[src/rtl/alu_pkg.sv]
// Shared types and constants for the ALU interface.
// Holds the ALU op code enum, the RV32I opcode and funct7 constants that the
// issue decoder matches on, and the packed entry that travels from the issue
// stage to execute. The execute-stage ALU imports alu_op_t from here.
package alu_pkg;

  localparam int XLEN = 32;

  typedef enum logic [3:0] {
    ALU_ADD  = 4'd0,
    ALU_SUB  = 4'd1,
    ALU_AND  = 4'd2,
    ALU_OR   = 4'd3,
    ALU_XOR  = 4'd4,
    ALU_SLL  = 4'd5,
    ALU_SRL  = 4'd6,
    ALU_SRA  = 4'd7,
    ALU_PASS = 4'd15
  } alu_op_t;

  localparam logic [6:0] OPC_OP     = 7'b0110011;
  localparam logic [6:0] OPC_OP_IMM = 7'b0010011;
  localparam logic [6:0] OPC_LUI    = 7'b0110111;
  localparam logic [6:0] OPC_AUIPC  = 7'b0010111;

  localparam logic [6:0] FUNCT7_BASE = 7'b0000000;
  localparam logic [6:0] FUNCT7_ALT  = 7'b0100000;

  typedef struct packed {
    alu_op_t           aluOp;
    logic [XLEN-1:0]   a;
    logic [XLEN-1:0]   b;
    logic [4:0]        rd;
    logic              we;
    logic              illegal;
  } issue_entry_t;

  // Value every entry register holds coming out of reset.
  localparam issue_entry_t RESET_ENTRY = '{
    aluOp:   ALU_PASS,
    a:       '0,
    b:       '0,
    rd:      5'd0,
    we:      1'b0,
    illegal: 1'b0
  };

endpackage

[src/rtl/alu_issue_decode.sv]
// Combinational decoder: RV32I instruction word, PC and register-file operands
// in, one fully formed issue entry out.
// Ports:
//   instr_i    - RV32I instruction word
//   pc_i       - instruction PC
//   rs1Data_i  - rs1 register value
//   rs2Data_i  - rs2 register value
//   entry_o    - op code, operands, rd, write enable, illegal flag
module alu_issue_decode
  import alu_pkg::*;
(
  input  logic [31:0]      instr_i,
  input  logic [XLEN-1:0]  pc_i,
  input  logic [XLEN-1:0]  rs1Data_i,
  input  logic [XLEN-1:0]  rs2Data_i,
  output issue_entry_t     entry_o
);

  logic [6:0] opcode;
  logic [2:0] funct3;
  logic [6:0] funct7;
  logic [4:0] rd;

  assign opcode = instr_i[6:0];
  assign funct3 = instr_i[14:12];
  assign funct7 = instr_i[31:25];
  assign rd     = instr_i[11:7];

  // The rs1 index field is consumed by the register file, not by this decoder.
  logic unusedRs1Idx;
  assign unusedRs1Idx = ^instr_i[19:15];

  logic            legal;
  alu_op_t         op;
  logic [XLEN-1:0] opA;
  logic [XLEN-1:0] opB;

  // Classify the instruction and pick operands; anything not explicitly
  // recognised stays illegal, which covers SLT/SLTU/SLTI/SLTIU and bad funct7.
  always_comb begin
    legal = 1'b0;
    op    = ALU_PASS;
    opA   = '0;
    opB   = '0;
    case (opcode)
      OPC_OP: begin
        opA = rs1Data_i;
        opB = rs2Data_i;
        if (funct7 == FUNCT7_BASE) begin
          legal = 1'b1;
          case (funct3)
            3'b000:  op = ALU_ADD;
            3'b001:  op = ALU_SLL;
            3'b100:  op = ALU_XOR;
            3'b101:  op = ALU_SRL;
            3'b110:  op = ALU_OR;
            3'b111:  op = ALU_AND;
            default: legal = 1'b0;
          endcase
        end else if (funct7 == FUNCT7_ALT) begin
          legal = 1'b1;
          case (funct3)
            3'b000:  op = ALU_SUB;
            3'b101:  op = ALU_SRA;
            default: legal = 1'b0;
          endcase
        end
      end
      OPC_OP_IMM: begin
        opA = rs1Data_i;
        opB = {{20{instr_i[31]}}, instr_i[31:20]};
        case (funct3)
          3'b000: begin op = ALU_ADD; legal = 1'b1; end
          3'b100: begin op = ALU_XOR; legal = 1'b1; end
          3'b110: begin op = ALU_OR;  legal = 1'b1; end
          3'b111: begin op = ALU_AND; legal = 1'b1; end
          3'b001: begin
            op    = ALU_SLL;
            opB   = {27'd0, instr_i[24:20]};
            legal = (funct7 == FUNCT7_BASE);
          end
          3'b101: begin
            op    = (funct7 == FUNCT7_ALT) ? ALU_SRA : ALU_SRL;
            opB   = {27'd0, instr_i[24:20]};
            legal = (funct7 == FUNCT7_BASE) || (funct7 == FUNCT7_ALT);
          end
          default: legal = 1'b0;
        endcase
      end
      OPC_LUI: begin
        legal = 1'b1;
        op    = ALU_PASS;
        opA   = '0;
        opB   = {instr_i[31:12], 12'd0};
      end
      OPC_AUIPC: begin
        legal = 1'b1;
        op    = ALU_ADD;
        opA   = pc_i;
        opB   = {instr_i[31:12], 12'd0};
      end
      default: legal = 1'b0;
    endcase
  end

  // Illegal instructions are squashed to a harmless PASS of zero with no write.
  always_comb begin
    entry_o.aluOp   = legal ? op : ALU_PASS;
    entry_o.a       = legal ? opA : '0;
    entry_o.b       = legal ? opB : '0;
    entry_o.rd      = rd;
    entry_o.we      = legal && (rd != 5'd0);
    entry_o.illegal = !legal;
  end

endmodule

[src/rtl/alu_issue.sv]
// ALU issue stage: decodes an instruction from ID and registers it into the
// ID/EX boundary behind a valid/ready handshake on both sides. A main entry
// feeds execute; a skid entry catches the one instruction that may arrive
// while main is stalled, so id_ready can be a plain register.
// Ports:
//   clk, rst       - clock, synchronous active-high reset
//   flush          - drops every buffered entry
//   id_valid/id_ready, id_instr, id_pc, id_rs1_data, id_rs2_data - upstream
//   ex_valid/ex_ready, ex_alu_op, ex_a, ex_b, ex_rd, ex_we, ex_illegal - execute
module alu_issue
  import alu_pkg::*;
#(
  parameter int XLEN = 32
) (
  input  logic             clk,
  input  logic             rst,
  input  logic             flush,
  input  logic             id_valid,
  output logic             id_ready,
  input  logic [31:0]      id_instr,
  input  logic [XLEN-1:0]  id_pc,
  input  logic [XLEN-1:0]  id_rs1_data,
  input  logic [XLEN-1:0]  id_rs2_data,
  output logic             ex_valid,
  input  logic             ex_ready,
  output logic [3:0]       ex_alu_op,
  output logic [XLEN-1:0]  ex_a,
  output logic [XLEN-1:0]  ex_b,
  output logic [4:0]       ex_rd,
  output logic             ex_we,
  output logic             ex_illegal
);

  issue_entry_t decoded;

  alu_issue_decode uDecode (
    .instr_i   (id_instr),
    .pc_i      (id_pc),
    .rs1Data_i (id_rs1_data),
    .rs2Data_i (id_rs2_data),
    .entry_o   (decoded)
  );

  logic         mainValid_q, mainValid_d;
  logic         skidValid_q, skidValid_d;
  logic         idReady_q,   idReady_d;
  issue_entry_t mainEntry_q, mainEntry_d;
  issue_entry_t skidEntry_q, skidEntry_d;

  logic accept;
  logic drain;

  assign accept = id_valid && idReady_q;
  assign drain  = mainValid_q && ex_ready;

  // Main refills from skid first so order is kept; only with skid empty can a
  // new instruction go straight to main, which gives full throughput. When main
  // is held by execute a new arrival parks in skid. Flush beats acceptance.
  always_comb begin
    mainValid_d = mainValid_q;
    skidValid_d = skidValid_q;
    mainEntry_d = mainEntry_q;
    skidEntry_d = skidEntry_q;
    if (flush) begin
      mainValid_d = 1'b0;
      skidValid_d = 1'b0;
    end else if (!mainValid_q || drain) begin
      if (skidValid_q) begin
        mainValid_d = 1'b1;
        mainEntry_d = skidEntry_q;
        skidValid_d = 1'b0;
      end else if (accept) begin
        mainValid_d = 1'b1;
        mainEntry_d = decoded;
      end else begin
        mainValid_d = 1'b0;
      end
    end else if (accept) begin
      skidValid_d = 1'b1;
      skidEntry_d = decoded;
    end
    idReady_d = !skidValid_d;
  end

  // State registers; reset also loads the visible data fields with defaults.
  always_ff @(posedge clk) begin
    if (rst) begin
      mainValid_q <= 1'b0;
      skidValid_q <= 1'b0;
      idReady_q   <= 1'b1;
      mainEntry_q <= RESET_ENTRY;
      skidEntry_q <= RESET_ENTRY;
    end else begin
      mainValid_q <= mainValid_d;
      skidValid_q <= skidValid_d;
      idReady_q   <= idReady_d;
      mainEntry_q <= mainEntry_d;
      skidEntry_q <= skidEntry_d;
    end
  end

  assign id_ready   = idReady_q;
  assign ex_valid   = mainValid_q;
  assign ex_alu_op  = mainEntry_q.aluOp;
  assign ex_a       = mainEntry_q.a;
  assign ex_b       = mainEntry_q.b;
  assign ex_rd      = mainEntry_q.rd;
  assign ex_we      = mainEntry_q.we;
  assign ex_illegal = mainEntry_q.illegal;

endmodule

[config.mk]
export PLATFORM = asap7
export DESIGN_NAME = alu_issue
export DESIGN_NICKNAME = d
export VERILOG_FILES = /design/src/rtl/alu_pkg.sv /design/src/rtl/alu_issue_decode.sv /design/src/rtl/alu_issue.sv
export SDC_FILE = /design/constraint.sdc
export NUM_CORES = 1
export LEC_CHECK = 0
export BUFFER_PORTS_ARGS = -buffer_cell BUFx2_ASAP7_75t_R
export CAP_MARGIN = 25
export CORE_MARGIN = 1.2
export CORE_UTILIZATION = 30
export CORNER = WC
export DETAILED_ROUTE_END_ITERATION = 8
export PLACE_DENSITY_LB_ADDON = 0.25
export SYNTH_ARGS = -nofsm -noshare
export SYNTH_HDL_FRONTEND = slang
export SYNTH_SLANG_ARGS = --single-unit
[constraint.sdc]
# times in ps, capacitances in fF
create_clock -name clk -period 1200 [get_ports clk]
set_input_delay 60 -clock clk [delete_from_list [all_inputs] [get_ports clk]]
set_output_delay 60 -clock clk [all_outputs]
set_load 0.5 [all_outputs]
==> out/qor_table.md, run 1 <==
| Metric | Value | Unit |
| --- | --- | --- |
| Detailed-route wire length per cell | 2.42 | um |
| Total leakage power | 1.87 | uW |
| Count of pins on the block boundary | 210 | - |
| Data arrival time of the critical path | 954 | ps |
| Synthesis warning total | 1 | - |
| Register bit total from synthesis | 153 | - |
| CTS Buf Count | 17 | - |
| Number of antenna diodes | 0 | - |
| Path type of the worst setup path | reg2reg | - |
| Post-Syn Instances | 970 | - |
| Number of inserted filler cells in the final layout | 1933 | - |
| Library cells used by synthesis | 32 | - |
| First-pass DRT Iterations | 4 | - |
| Cell accounting for the most synthesized area | DFFHQNx1_ASAP7_75t_R | - |
| Final critical-path share of the clock period | 69.8 | % |
| First-pass GRT wire length | 4890 | um |
| Routed wire length | 3240 | um |
| # DRC | 0 | - |
| Floorplan die area | 515 | um2 |
| Endpoint class of the critical path | flop | - |
| Via count normalized by instance count | 7.23 | - |
| Cells taking the most area after synthesis | DFFHQNx1_ASAP7_75t_R, OA21x2_ASAP7_75t_R, OA211x2_ASAP7_75t_R | - |
| Post-route setup TNS | 0 | ps |
| Clock tree sinks | 153 | - |
| Area of the core region | 405 | um2 |
| Slew of the pin with the lowest slew margin | 271 | ps |
| GRT Overall Usage | 7.46 | % |
| Share of synthesized area occupied by flip-flops and latches | 36.1 | % |
| Standard-cell rows | 74 | - |
| Slowest cell on the critical path | DFFHQNx3_ASAP7_75t_R | - |
| Bufs on Longest Clock Path | 2 | - |
| Areal power density over the cells | 1850 | nW/um2 |
| Maximum operating frequency | 1.19 | GHz |
| Worst skew pair latency | 130 | ps |
| Syn avg cell area | 0.127 | um2 |
| Dpl hpwl | 2140 | um |
| Net count, final | 1309 | - |
| Most used standard cell by instance count after synthesis | DFFHQNx1_ASAP7_75t_R | - |
| Via count of the first global-routing pass | 8918 | - |
| Number of setup buffers added after CTS | 0 | - |
| Type of element launching the critical path | flop | - |
| Hold bufs inserted after CTS | 82 | - |
| Post-layout total power | 270 | uW |
| Critical path data required time | 1317 | ps |
| Biggest fanout along the worst timing path | 65 | - |
| CTS clock-pin slew for the worst setup and hold paths | 24 | ps |
| Number of antenna-violating nets in the routed design | 0 | - |
| Worst hold path class | in2reg | - |
| Share of layout cells above drive strength 1 | 48.3 | % |
| Crit path largest cell delay | 193 | ps |
| Mapped cell area | 124 | um2 |
| Number of max-cap violations | 0 | - |
| Final critical path time including I/O delays and setup | 837 | ps |
| Synthesis-to-finish area growth | 18.3 | % |
| Via Count | 9665 | - |
| Top cell type's share of synthesized area | 36.1 | % |
| RSZ-0062 raised after global routing | no | - |
| Pin count of the biggest net entering global routing | 66 | - |
| Initial core utilization | 30.6 | % |
| Highest ir drop seen on vdd | 0.000817 | V |
| GPL Wtd Cong | 0.532 | - |
| Status | finished, final reports clean | - |
| Starting DRC count in detailed routing | 255 | - |
| Number of failing setup endpoints in the final timing report | 0 | - |
| Clock root buffer master | BUFx4_ASAP7_75t_R | - |
| Commonest cells post-synth | DFFHQNx1_ASAP7_75t_R, INVx1_ASAP7_75t_R, OA21x2_ASAP7_75t_R | - |
| Worst slew margin | 15.4 | % |
| Clock H-tree levels | 4 | - |
| Syn Nets | 1103 | - |
| Total grt overflow | 0 | - |
| Resize count post-CTS | 0 | - |
| Final Hold Viols | 0 | - |
| Die Span X | 22.7 | um |
| Primary flip-flop cell chosen by synthesis mapping | DFFHQNx1_ASAP7_75t_R | - |
| Share of synthesized flip-flops with an asynchronous set or reset | 0 | % |
| Worst clock skew | 11.0 | ps |
| Die span in y | 22.7 | um |
| Cells traversed along the worst timing path | INVx3 > AO21x1 > OA211x2 > BUFx3 > OAI21x1 > AO21x1 > OA211x2 | - |
| Buffers on Ports | 209 | - |
| CTS tree | done | - |
| Final Max Slew Viols | 0 | - |
final timing paths:
path	from	to	slack, ps	cells after the start
worst max-delay path	skidValid_q$_SDFF_PP0_	ex_illegal$_SDFFE_PP0P_	363	7
worst min-delay path	id_pc[3]	ex_a[3]$_SDFFE_PP0P_	5	4
worst max register to register	skidValid_q$_SDFF_PP0_	ex_illegal$_SDFFE_PP0P_	363	7
worst min register to register	ex_rd[3]$_SDFFE_PP0P_	ex_rd[3]$_SDFFE_PP0P_	85	1
critical path, delay by kind of cell (launching register included):
kind            cells  cell delay (ps)
compound gates      5              320
buf+inv             2              293
flops               1              193
state kept, by name, summed over array words and instances, names as in the netlist:
signal / cells
skidValid_q: 1
skidEntry_q: 75
ex_a: 32
ex_b: 32
ex_illegal: 1
ex_valid: 1
ex_we: 1
id_ready: 1
ex_rd: 5
ex_alu_op: 4
metrics by stage:
stage | utilization [%] | hold slack [ps] | worst slack [ps] | cell area [um2] | cells
floorplan | - | 76.2 | 762 | 124 | 970
global placement | 33.3 | 85.9 | 364 | 135 | 1216
detailed placement | 33.3 | 86.2 | 356 | 135 | 1216
CTS | 36.0 | 0.319 | 350 | 146 | 1330
global route | 36.1 | 0.881 | 323 | 146 | 1337
finish | 36.1 | 4.68 | 363 | 146 | 1337
routing by layer:
metal	wire length, um	part of all wire, %	GRT usage, %
M5	86	2.7	1.76
M6	0	0	0
M7	0	0	0
M3	1460	45	13.8
M4	339	10	3.39
M2	1350	42	17.7
cell usage in the layout (no fill, tap or decap), types with 18 or more instances in the layout:
cell type             count
AO21x1_ASAP7_75t_R       40
AO22x1_ASAP7_75t_R       18
AO32x1_ASAP7_75t_R       20
AOI21x1_ASAP7_75t_R      35
AOI221x1_ASAP7_75t_R     32
AOI22x1_ASAP7_75t_R      32
BUFx10_ASAP7_75t_R       18
BUFx2_ASAP7_75t_R       303
DFFHQNx1_ASAP7_75t_R    152
INVx1_ASAP7_75t_R       113
NOR2x1_ASAP7_75t_R       37
OA211x2_ASAP7_75t_R      61
OA21x2_ASAP7_75t_R      113
OR2x2_ASAP7_75t_R        36
OR3x1_ASAP7_75t_R        69
report_power, final:
group / switching (uW) / leakage, uW / internal [uW] / total, uW
Clock: 50.1 / 0.0989 / 57.5 / 108
Combinational: 16.6 / 1.37 / 18.4 / 36.3
Sequential: 1.90 / 0.406 / 124 / 126
Total: 68.6 / 1.87 / 200 / 270
cells by family (layout without fill, tap and decap cells):
family,after synthesis,in the layout,synth area share [%]
compound gates,382,382,37.7
simple gates,200,200,14.6
flops,153,153,36.1
buf+inv,235,454,11.6
layout make-up:
cell class,instances,area (um2),share of cell area (%)
Sequential cell,153,44.6,30.5
Timing Repair Buffer,307,22.5,15.4
Clock buffer,21,3.97,2.71
Tap cell,148,4.32,2.95
Multi-Input combinational cell,582,64.6,44.2
Inverter,115,5.09,3.48
Clock inverter,11,1.06,0.728
Note: power is estimated with default switching activity, not from simulation.
==> run 2: changes to the inputs <==
==> constraint.sdc (replaced) <==
# times in ps, capacitances in fF
create_clock -name clk -period 850 [get_ports clk]
set_input_delay 42.5 -clock clk [delete_from_list [all_inputs] [get_ports clk]]
set_output_delay 42.5 -clock clk [all_outputs]
set_load 0.5 [all_outputs]
==> out/qor_table.md, run 2 (synthesis gave the netlist of run 1 again) <==
| Metric | Value | Unit | Change |
| --- | --- | --- | --- |
| Status | finished, final reports clean | - |  |
| Type of element launching the critical path | flop | - |  |
| Via count of the first global-routing pass | 9407 | - | +5.5% |
| Number of antenna diodes | 0 | - | unchanged |
| Worst setup slack before clock tree synthesis | 236 | ps | -119 ps |
| Die span in y | 22.7 | um | unchanged |
| Number of setup buffers added after CTS | 0 | - | unchanged |
| Final Hold Viols | 0 | - | unchanged |
| CTS tree | done | - |  |
| Critical path data required time | 959 | ps | -358 ps |
| Hold path startpoint | id_pc[8] | - |  |
| Worst-case setup margin in the final layout | 316 | ps | -46.3 ps |
| Total grt overflow | 0 | - | unchanged |
| M3 wirelength from detailed routing | 1520 | um | +4.3% |
| Worst hold path class | in2reg | - |  |
| Final critical path time including I/O delays and setup | 534 | ps | -304 ps |
| Worst clock skew | 8.26 | ps | -2.75 ps |
| Dpl hpwl | 2180 | um | +2.0% |
| Depth of the worst hold-timing path | 5 | - | +1 |
| # DRC | 0 | - | unchanged |
| Path type of the worst setup path | reg2reg | - |  |
| Endpoint of the worst-slack reg-to-reg timing path | ex_a[6]$_SDFFE_PP0P_ | - |  |
| Buffers on Ports | 209 | - | unchanged |
| Synthesis-to-finish area growth | 22.6 | % |  |
| Number of antenna-violating nets in the routed design | 0 | - | unchanged |
| Via Count | 10000 | - | +3.9% |
| Commonest cells after routing, fill and taps aside | BUFx2_ASAP7_75t_R, DFFHQNx1_ASAP7_75t_R, INVx1_ASAP7_75t_R, OA21x2_ASAP7_75t_R, OR3x1_ASAP7_75t_R | - |  |
| Via count normalized by instance count | 7.17 | - | -0.83% |
| Net count, final | 1373 | - | +4.9% |
| WHS | 6.41 | ps | +1.73 ps |
| Depth of the worst register-to-register path | 6 | - | -1 |
| Flip-flop count of the largest register, all copies and words added | 75 | - | unchanged |
| Number of max-cap violations | 0 | - | unchanged |
| Final critical-path share of the clock period | 62.8 | % | -7.0 points |
| Highest ir drop seen on vdd | 0.000920 | V | +13% |
| Routed wire length | 3370 | um | +4.1% |
| CTS clock-pin slew for the worst setup and hold paths | 25 | ps | about the same |
| Total leakage power | 1.97 | uW | +5.3% |
| Maximum operating frequency | 1.87 | GHz | +57% |
| Initial core utilization | 30.6 | % | unchanged |
| Pin count of the biggest net entering global routing | 81 | - | +23% |
| Biggest fanout along the worst timing path | 40 | - | -38% |
| Worst setup startpoint | skidValid_q$_SDFF_PP0_ | - |  |
| Bufs on Longest Clock Path | 2 | - | unchanged |
| Clock H-tree levels | 4 | - | unchanged |
| Clock root buffer master | BUFx4_ASAP7_75t_R | - |  |
| Clock tree sinks | 153 | - | unchanged |
| Worst slew margin | 17.8 | % | +2.5 points |
| Launching point of the worst reg2reg path | skidValid_q$_SDFF_PP0_ | - |  |
| First-pass DRT Iterations | 4 | - | unchanged |
| Most common cell after layout, fill and taps aside | BUFx2_ASAP7_75t_R | - |  |
| Data arrival time of the critical path | 642 | ps | -312 ps |
| Number of failing setup endpoints in the final timing report | 0 | - | unchanged |
| M2 layer wirelength in the final routing | 1460 | um | +7.7% |
| Count of pins on the block boundary | 210 | - | unchanged |
| RSZ-0062 raised after global routing | no | - |  |
| Number of inserted filler cells in the final layout | 1978 | - | +2.3% |
| Slew of the pin with the lowest slew margin | 263 | ps | -7.87 ps |
| Detailed-route wire length per cell | 2.40 | um | -0.62% |
| Final Max Slew Viols | 0 | - | unchanged |
| Die Span X | 22.7 | um | unchanged |
| Post-route setup TNS | 0 | ps | unchanged |
| Worst skew pair latency | 127 | ps | -3 ps |
| Most flop-heavy register | skidEntry_q | - |  |
| GRT Overall Usage | 7.72 | % | +0.25 points |
| First-pass GRT wire length | 5090 | um | +4.2% |
| Standard-cell rows | 74 | - | unchanged |
| Share of layout cells above drive strength 1 | 50.9 | % | +2.6 points |
| Endpoint class of the critical path | flop | - |  |
| Detail Route M4 WL | 306 | um | -9.7% |
| Worst hold path endpoint | skidEntry_q[47]$_SDFFE_PP0P_ | - |  |
| Floorplan die area | 515 | um2 | unchanged |
| Area of the core region | 405 | um2 | unchanged |
| CTS Buf Count | 17 | - | unchanged |
| Starting DRC count in detailed routing | 158 | - | -38% |
| GPL Wtd Cong | 0.527 | - | -0.88% |
| Areal power density over the cells | 2570 | nW/um2 | +39% |
| Register-to-Register Setup Slack | 316 | ps | -46 ps |
-- run 2: final cells by class --
| cell class | instances | area (um2) | area share [%] |
|---|---|---|---|
| tap | 148 | 4.32 | 2.85 |
| multi-input combinational | 582 | 64.6 | 42.6 |
| inverter | 115 | 5.09 | 3.36 |
| timing repair buffer | 371 | 27.4 | 18.1 |
| clock inverter | 10 | 1.17 | 0.770 |
| clock buffer | 22 | 4.30 | 2.84 |
| sequential | 153 | 44.6 | 29.5 |
-- run 2: critical path, cell delays in order (launching register included) --
cell,delay (ps)
DFFHQNx3_ASAP7_75t_R,98
INVx3_ASAP7_75t_R,28
AO21x1_ASAP7_75t_R,46
NAND2x1_ASAP7_75t_R,24
OR2x2_ASAP7_75t_R,130
BUFx5_ASAP7_75t_R,123
AOI221x1_ASAP7_75t_R,44
-- run 2: metal layers --
metal / vias up / share of wire (%) / track usage (%)
M1: 3960 / - / -
M2: 5465 / 43 / 18.6
M3: 527 / 45 / 14.6
M4: 90 / 9.1 / 3.10
M5: 2 / 2.6 / 1.43
M6: 0 / 0 / 0
M7: - / 0 / 0
-- run 2: per-stage QoR --
stage          util, %  cell area (um2)  instances  total power (uW)
2_1_floorplan        -              124        970               214
3_3_place_gp      33.4              135       1221               231
3_5_place_dp      33.4              135       1221               231
4_1_cts           37.4              151       1399               393
5_1_grt           37.5              152       1401               401
6_report          37.5              152       1401               390
-- run 2: worst max-delay path by stage --
| stage | end | slack [ps] | cells past startpoint |
|---|---|---|---|
| 2_1_floorplan | ex_alu_op[0]$_SDFFE_PP1P_ | 412 | 9 |
| 6_report | ex_a[6]$_SDFFE_PP0P_ | 316 | 6 |
| 5_1_grt | ex_a[6]$_SDFFE_PP0P_ | 290 | 6 |
| 3_3_place_gp | ex_we$_SDFFE_PP0P_ | 239 | 8 |
| 4_1_cts | ex_a[8]$_SDFFE_PP0P_ | 319 | 6 |
| 3_5_place_dp | ex_we$_SDFFE_PP0P_ | 236 | 8 |
-- run 2: timing repair --
action                    4_1_cts  5_1_grt
hold buffers                  146        2
resized for setup               0        0
hold endpoints to repair       92        2
-- run 2: power breakdown --
part	internal, uW	total (uW)	leakage (uW)	switching (uW)
Sequential	175	178	0.406	2.55
Combinational	27.3	53.1	1.46	24.4
Clock	87.3	159	0.104	71.4
==> run 3: changes to the inputs <==
==> constraint.sdc (replaced) <==
# times in ps, capacitances in fF
create_clock -name clk -period 480 [get_ports clk]
set_input_delay 24 -clock clk [delete_from_list [all_inputs] [get_ports clk]]
set_output_delay 24 -clock clk [all_outputs]
set_load 0.5 [all_outputs]
==> out/qor_table.md, run 3 (synthesis gave the netlist of run 1 again) <==
| Metric | Value | Unit | Change |
| --- | --- | --- | --- |
| Status | finished, final reports clean | - |  |
| WHS | 7.81 | ps | +1.41 ps |
| Slowest cell on the critical path | BUFx3_ASAP7_75t_R | - |  |
| Delay-heaviest family, CP | buffers and inverters | - |  |
| Maximum operating frequency | 2.22 | GHz | +19% |
| Detailed-route wire length per cell | 2.28 | um | -5.2% |
| Number of inserted filler cells in the final layout | 1969 | - | -0.46% |
| Clock network fraction of design power | 43.6 | % | +2.8 points |
| Buf/Inv on CP | 2 | - | unchanged |
| Clock root buffer master | BUFx4_ASAP7_75t_R | - |  |
| Net count, final | 1498 | - | +9.1% |
| Most flop-heavy register | skidEntry_q | - |  |
| Synthesis-to-finish area growth | 31.7 | % |  |
| CTS tree | done | - |  |
| Share of power burned in combinational logic | 13.8 | % | +0.2 points |
| Final Hold Viols | 0 | - | unchanged |
| Number of failing setup endpoints in the final timing report | 0 | - | unchanged |
| Post-layout total power | 737 | uW | +89% |
| CTS Buf Count | 17 | - | unchanged |
| Via count of the first global-routing pass | 10100 | - | +7.2% |
| Final cell utilization of the core | 40.2 | % | +2.8 points |
| Areal power density over the cells | 4530 | nW/um2 | +76% |
| Worst clock skew | 8.06 | ps | -0.201 ps |
| Path type of the worst setup path | reg2reg | - |  |
| Flip-flop count of the largest register, all copies and words added | 75 | - | unchanged |
| Count of pins on the block boundary | 210 | - | unchanged |
| Slew of the pin with the lowest slew margin | 256 | ps | -6.95 ps |
| Worst slew margin | 20.0 | % | +2.2 points |
| Initial core utilization | 30.6 | % | unchanged |
| Starting DRC count in detailed routing | 246 | - | +56% |
| Portion of total power attributed to sequential cells | 42.6 | % | -3.0 points |
| Buffers on Ports | 209 | - | unchanged |
| Number of max-cap violations | 0 | - | unchanged |
| Standard-cell rows | 74 | - | unchanged |
| Area taken by multi-input logic gates | 64.6 | um2 | unchanged |
| Routed wire length | 3480 | um | +3.3% |
| Crit path largest cell delay | 113 | ps | -17 ps |
| Final Max Slew Viols | 0 | - | unchanged |
| Via count normalized by instance count | 6.91 | - | -3.6% |
| Clock tree sinks | 153 | - | unchanged |
| Type of element launching the critical path | flop | - |  |
| Cells traversed along the worst timing path | INVx3 > AO21x1 > NAND2x1 > OR2x2 > BUFx3 > AOI221x1 | - |  |
| First-pass GRT wire length | 5300 | um | +4.1% |
| Power dissipated by switching net loads | 183 | uW | +86% |
| Number of antenna-violating nets in the routed design | 0 | - | unchanged |
| Data arrival time of the critical path | 562 | ps | -80 ps |
| Switching fraction of total power | 24.8 | % | -0.48 points |
| Highest ir drop seen on vdd | 0.00215 | V | +130% |
| Worst skew pair latency | 129 | ps | +3 ps |
| Final critical-path share of the clock period | 93.7 | % | +31 points |
| M3 wirelength from detailed routing | 1660 | um | +9.1% |
| # DRC | 0 | - | unchanged |
| CTS clock-pin slew for the worst setup and hold paths | 26 | ps | about the same |
| Endpoint class of the critical path | flop | - |  |
| Bufs on Longest Clock Path | 2 | - | unchanged |
| Total placed cells including tap cells | 1248 | - | +2.2% |
| Non-filler cells in the finished layout | 1526 | - | +8.9% |
| RSZ-0062 raised after global routing | no | - |  |
| Share of layout cells above drive strength 1 | 55.4 | % | +4.5 points |
| Via Count | 10500 | - | +5.0% |
| Cell Int Power | 552 | uW | +91% |
| Clock H-tree levels | 4 | - | unchanged |
| Final critical path time including I/O delays and setup | 450 | ps | -84.0 ps |
| GRT Overall Usage | 8.09 | % | +0.38 points |
| Floorplan die area | 515 | um2 | unchanged |
| Dpl hpwl | 2250 | um | +3.2% |
| Biggest fanout along the worst timing path | 32 | - | -20% |
| Area taken by flip-flops and latches | 44.6 | um2 | unchanged |
| Most common cell after layout, fill and taps aside | BUFx2_ASAP7_75t_R | - |  |
| Pin count of the biggest net entering global routing | 81 | - | unchanged |
| Detail Route M4 WL | 343 | um | +12% |
| Total leakage power | 2.22 | uW | +13% |
| Area of the core region | 405 | um2 | unchanged |
| Post-route setup TNS | 0 | ps | unchanged |
| Total grt overflow | 0 | - | unchanged |
| Die Span X | 22.7 | um | unchanged |
| M2 layer wirelength in the final routing | 1400 | um | -4.1% |
| Worst hold path class | in2reg | - |  |
| Commonest cells after routing, fill and taps aside | BUFx2_ASAP7_75t_R, DFFHQNx1_ASAP7_75t_R, INVx1_ASAP7_75t_R, OA21x2_ASAP7_75t_R, OR3x1_ASAP7_75t_R | - |  |
| First-pass DRT Iterations | 4 | - | unchanged |
| Die span in y | 22.7 | um | unchanged |
| Number of antenna diodes | 0 | - | unchanged |
| GPL Wtd Cong | 0.542 | - | +2.8% |
| Critical path data required time | 592 | ps | -366 ps |
run 3: changes by cell type in the layout (fill, tap and decap cells not counted):
cell,change
CKINVDCx5p33_ASAP7_75t_R,+1
BUFx3_ASAP7_75t_R,+9
BUFx5_ASAP7_75t_R,-3
BUFx6f_ASAP7_75t_R,+11
BUFx2_ASAP7_75t_R,+108
BUFx24_ASAP7_75t_R,+3
INVx3_ASAP7_75t_R,-2
BUFx4f_ASAP7_75t_R,-1
BUFx10_ASAP7_75t_R,-2
CKINVDCx6p67_ASAP7_75t_R,+1
run 3: area by class of cell:
type | instances | area share [%]
Multi-Input combinational cell | 582 | 39.7
Sequential cell | 153 | 27.4
Timing Repair Buffer | 496 | 22.9
Clock buffer | 22 | 3.13
Inverter | 115 | 3.13
Tap cell | 148 | 2.65
Clock inverter | 10 | 1.04
run 3: worst paths after layout:
path,startpoint,endpoint,slack (ps),cells past startpoint
setup reg to reg,skidValid_q$_SDFF_PP0_,ex_a[4]$_SDFFE_PP0P_,30,6
hold / removal,id_instr[28],skidEntry_q[15]$_SDFFE_PP0P_,8,4
setup / recovery,skidValid_q$_SDFF_PP0_,ex_a[4]$_SDFFE_PP0P_,30,6
hold reg to reg,ex_rd[3]$_SDFFE_PP0P_,ex_rd[3]$_SDFFE_PP0P_,85,1
run 3: layer usage:
metal / share of wire [%] / vias up / global-route usage (%)
M1: - / 4210 / -
M2: 40 / 5684 / 18.1
M3: 48 / 553 / 16.3
M4: 9.9 / 100 / 3.36
M5: 2.4 / 0 / 1.67
M6: 0 / 0 / 0
M7: 0 / - / 0
run 3: power by group through the flow:
stage	combinational, uW	clock (uW)	sequential (uW)
floorplan	53.3	0	324
CTS	102	326	314
global route	108	336	314
global placement	85.6	0	324
finish	101	322	314
detailed placement	85.6	0	324
run 3: worst reg2reg max path, stage delays in order, from the launching register on:
cell and delay [ps]:
DFFHQNx3_ASAP7_75t_R 101, INVx3_ASAP7_75t_R 15, AO21x1_ASAP7_75t_R 41, NAND2x1_ASAP7_75t_R 23, OR2x2_ASAP7_75t_R 67, BUFx3_ASAP7_75t_R 117, AOI221x1_ASAP7_75t_R 71
run 3: metrics by stage:
step | instance area (um2) | worst slack, ps
global placement | 138 | 26.2
CTS | 163 | 8.47
floorplan | 124 | 42.5
global route | 163 | 12.6
detailed placement | 138 | 24.4
finish | 163 | 30.3
run 3: timing repair:
| action | 4_1_cts | 5_1_grt |
|---|---|---|
| hold endpoints to repair | 100 | 1 |
| resized for setup | 0 | 1 |
| setup buffers | 0 | 0 |
| hold buffers | 245 | 1 |
| endpoints found under the setup margin | 0 | 32 |
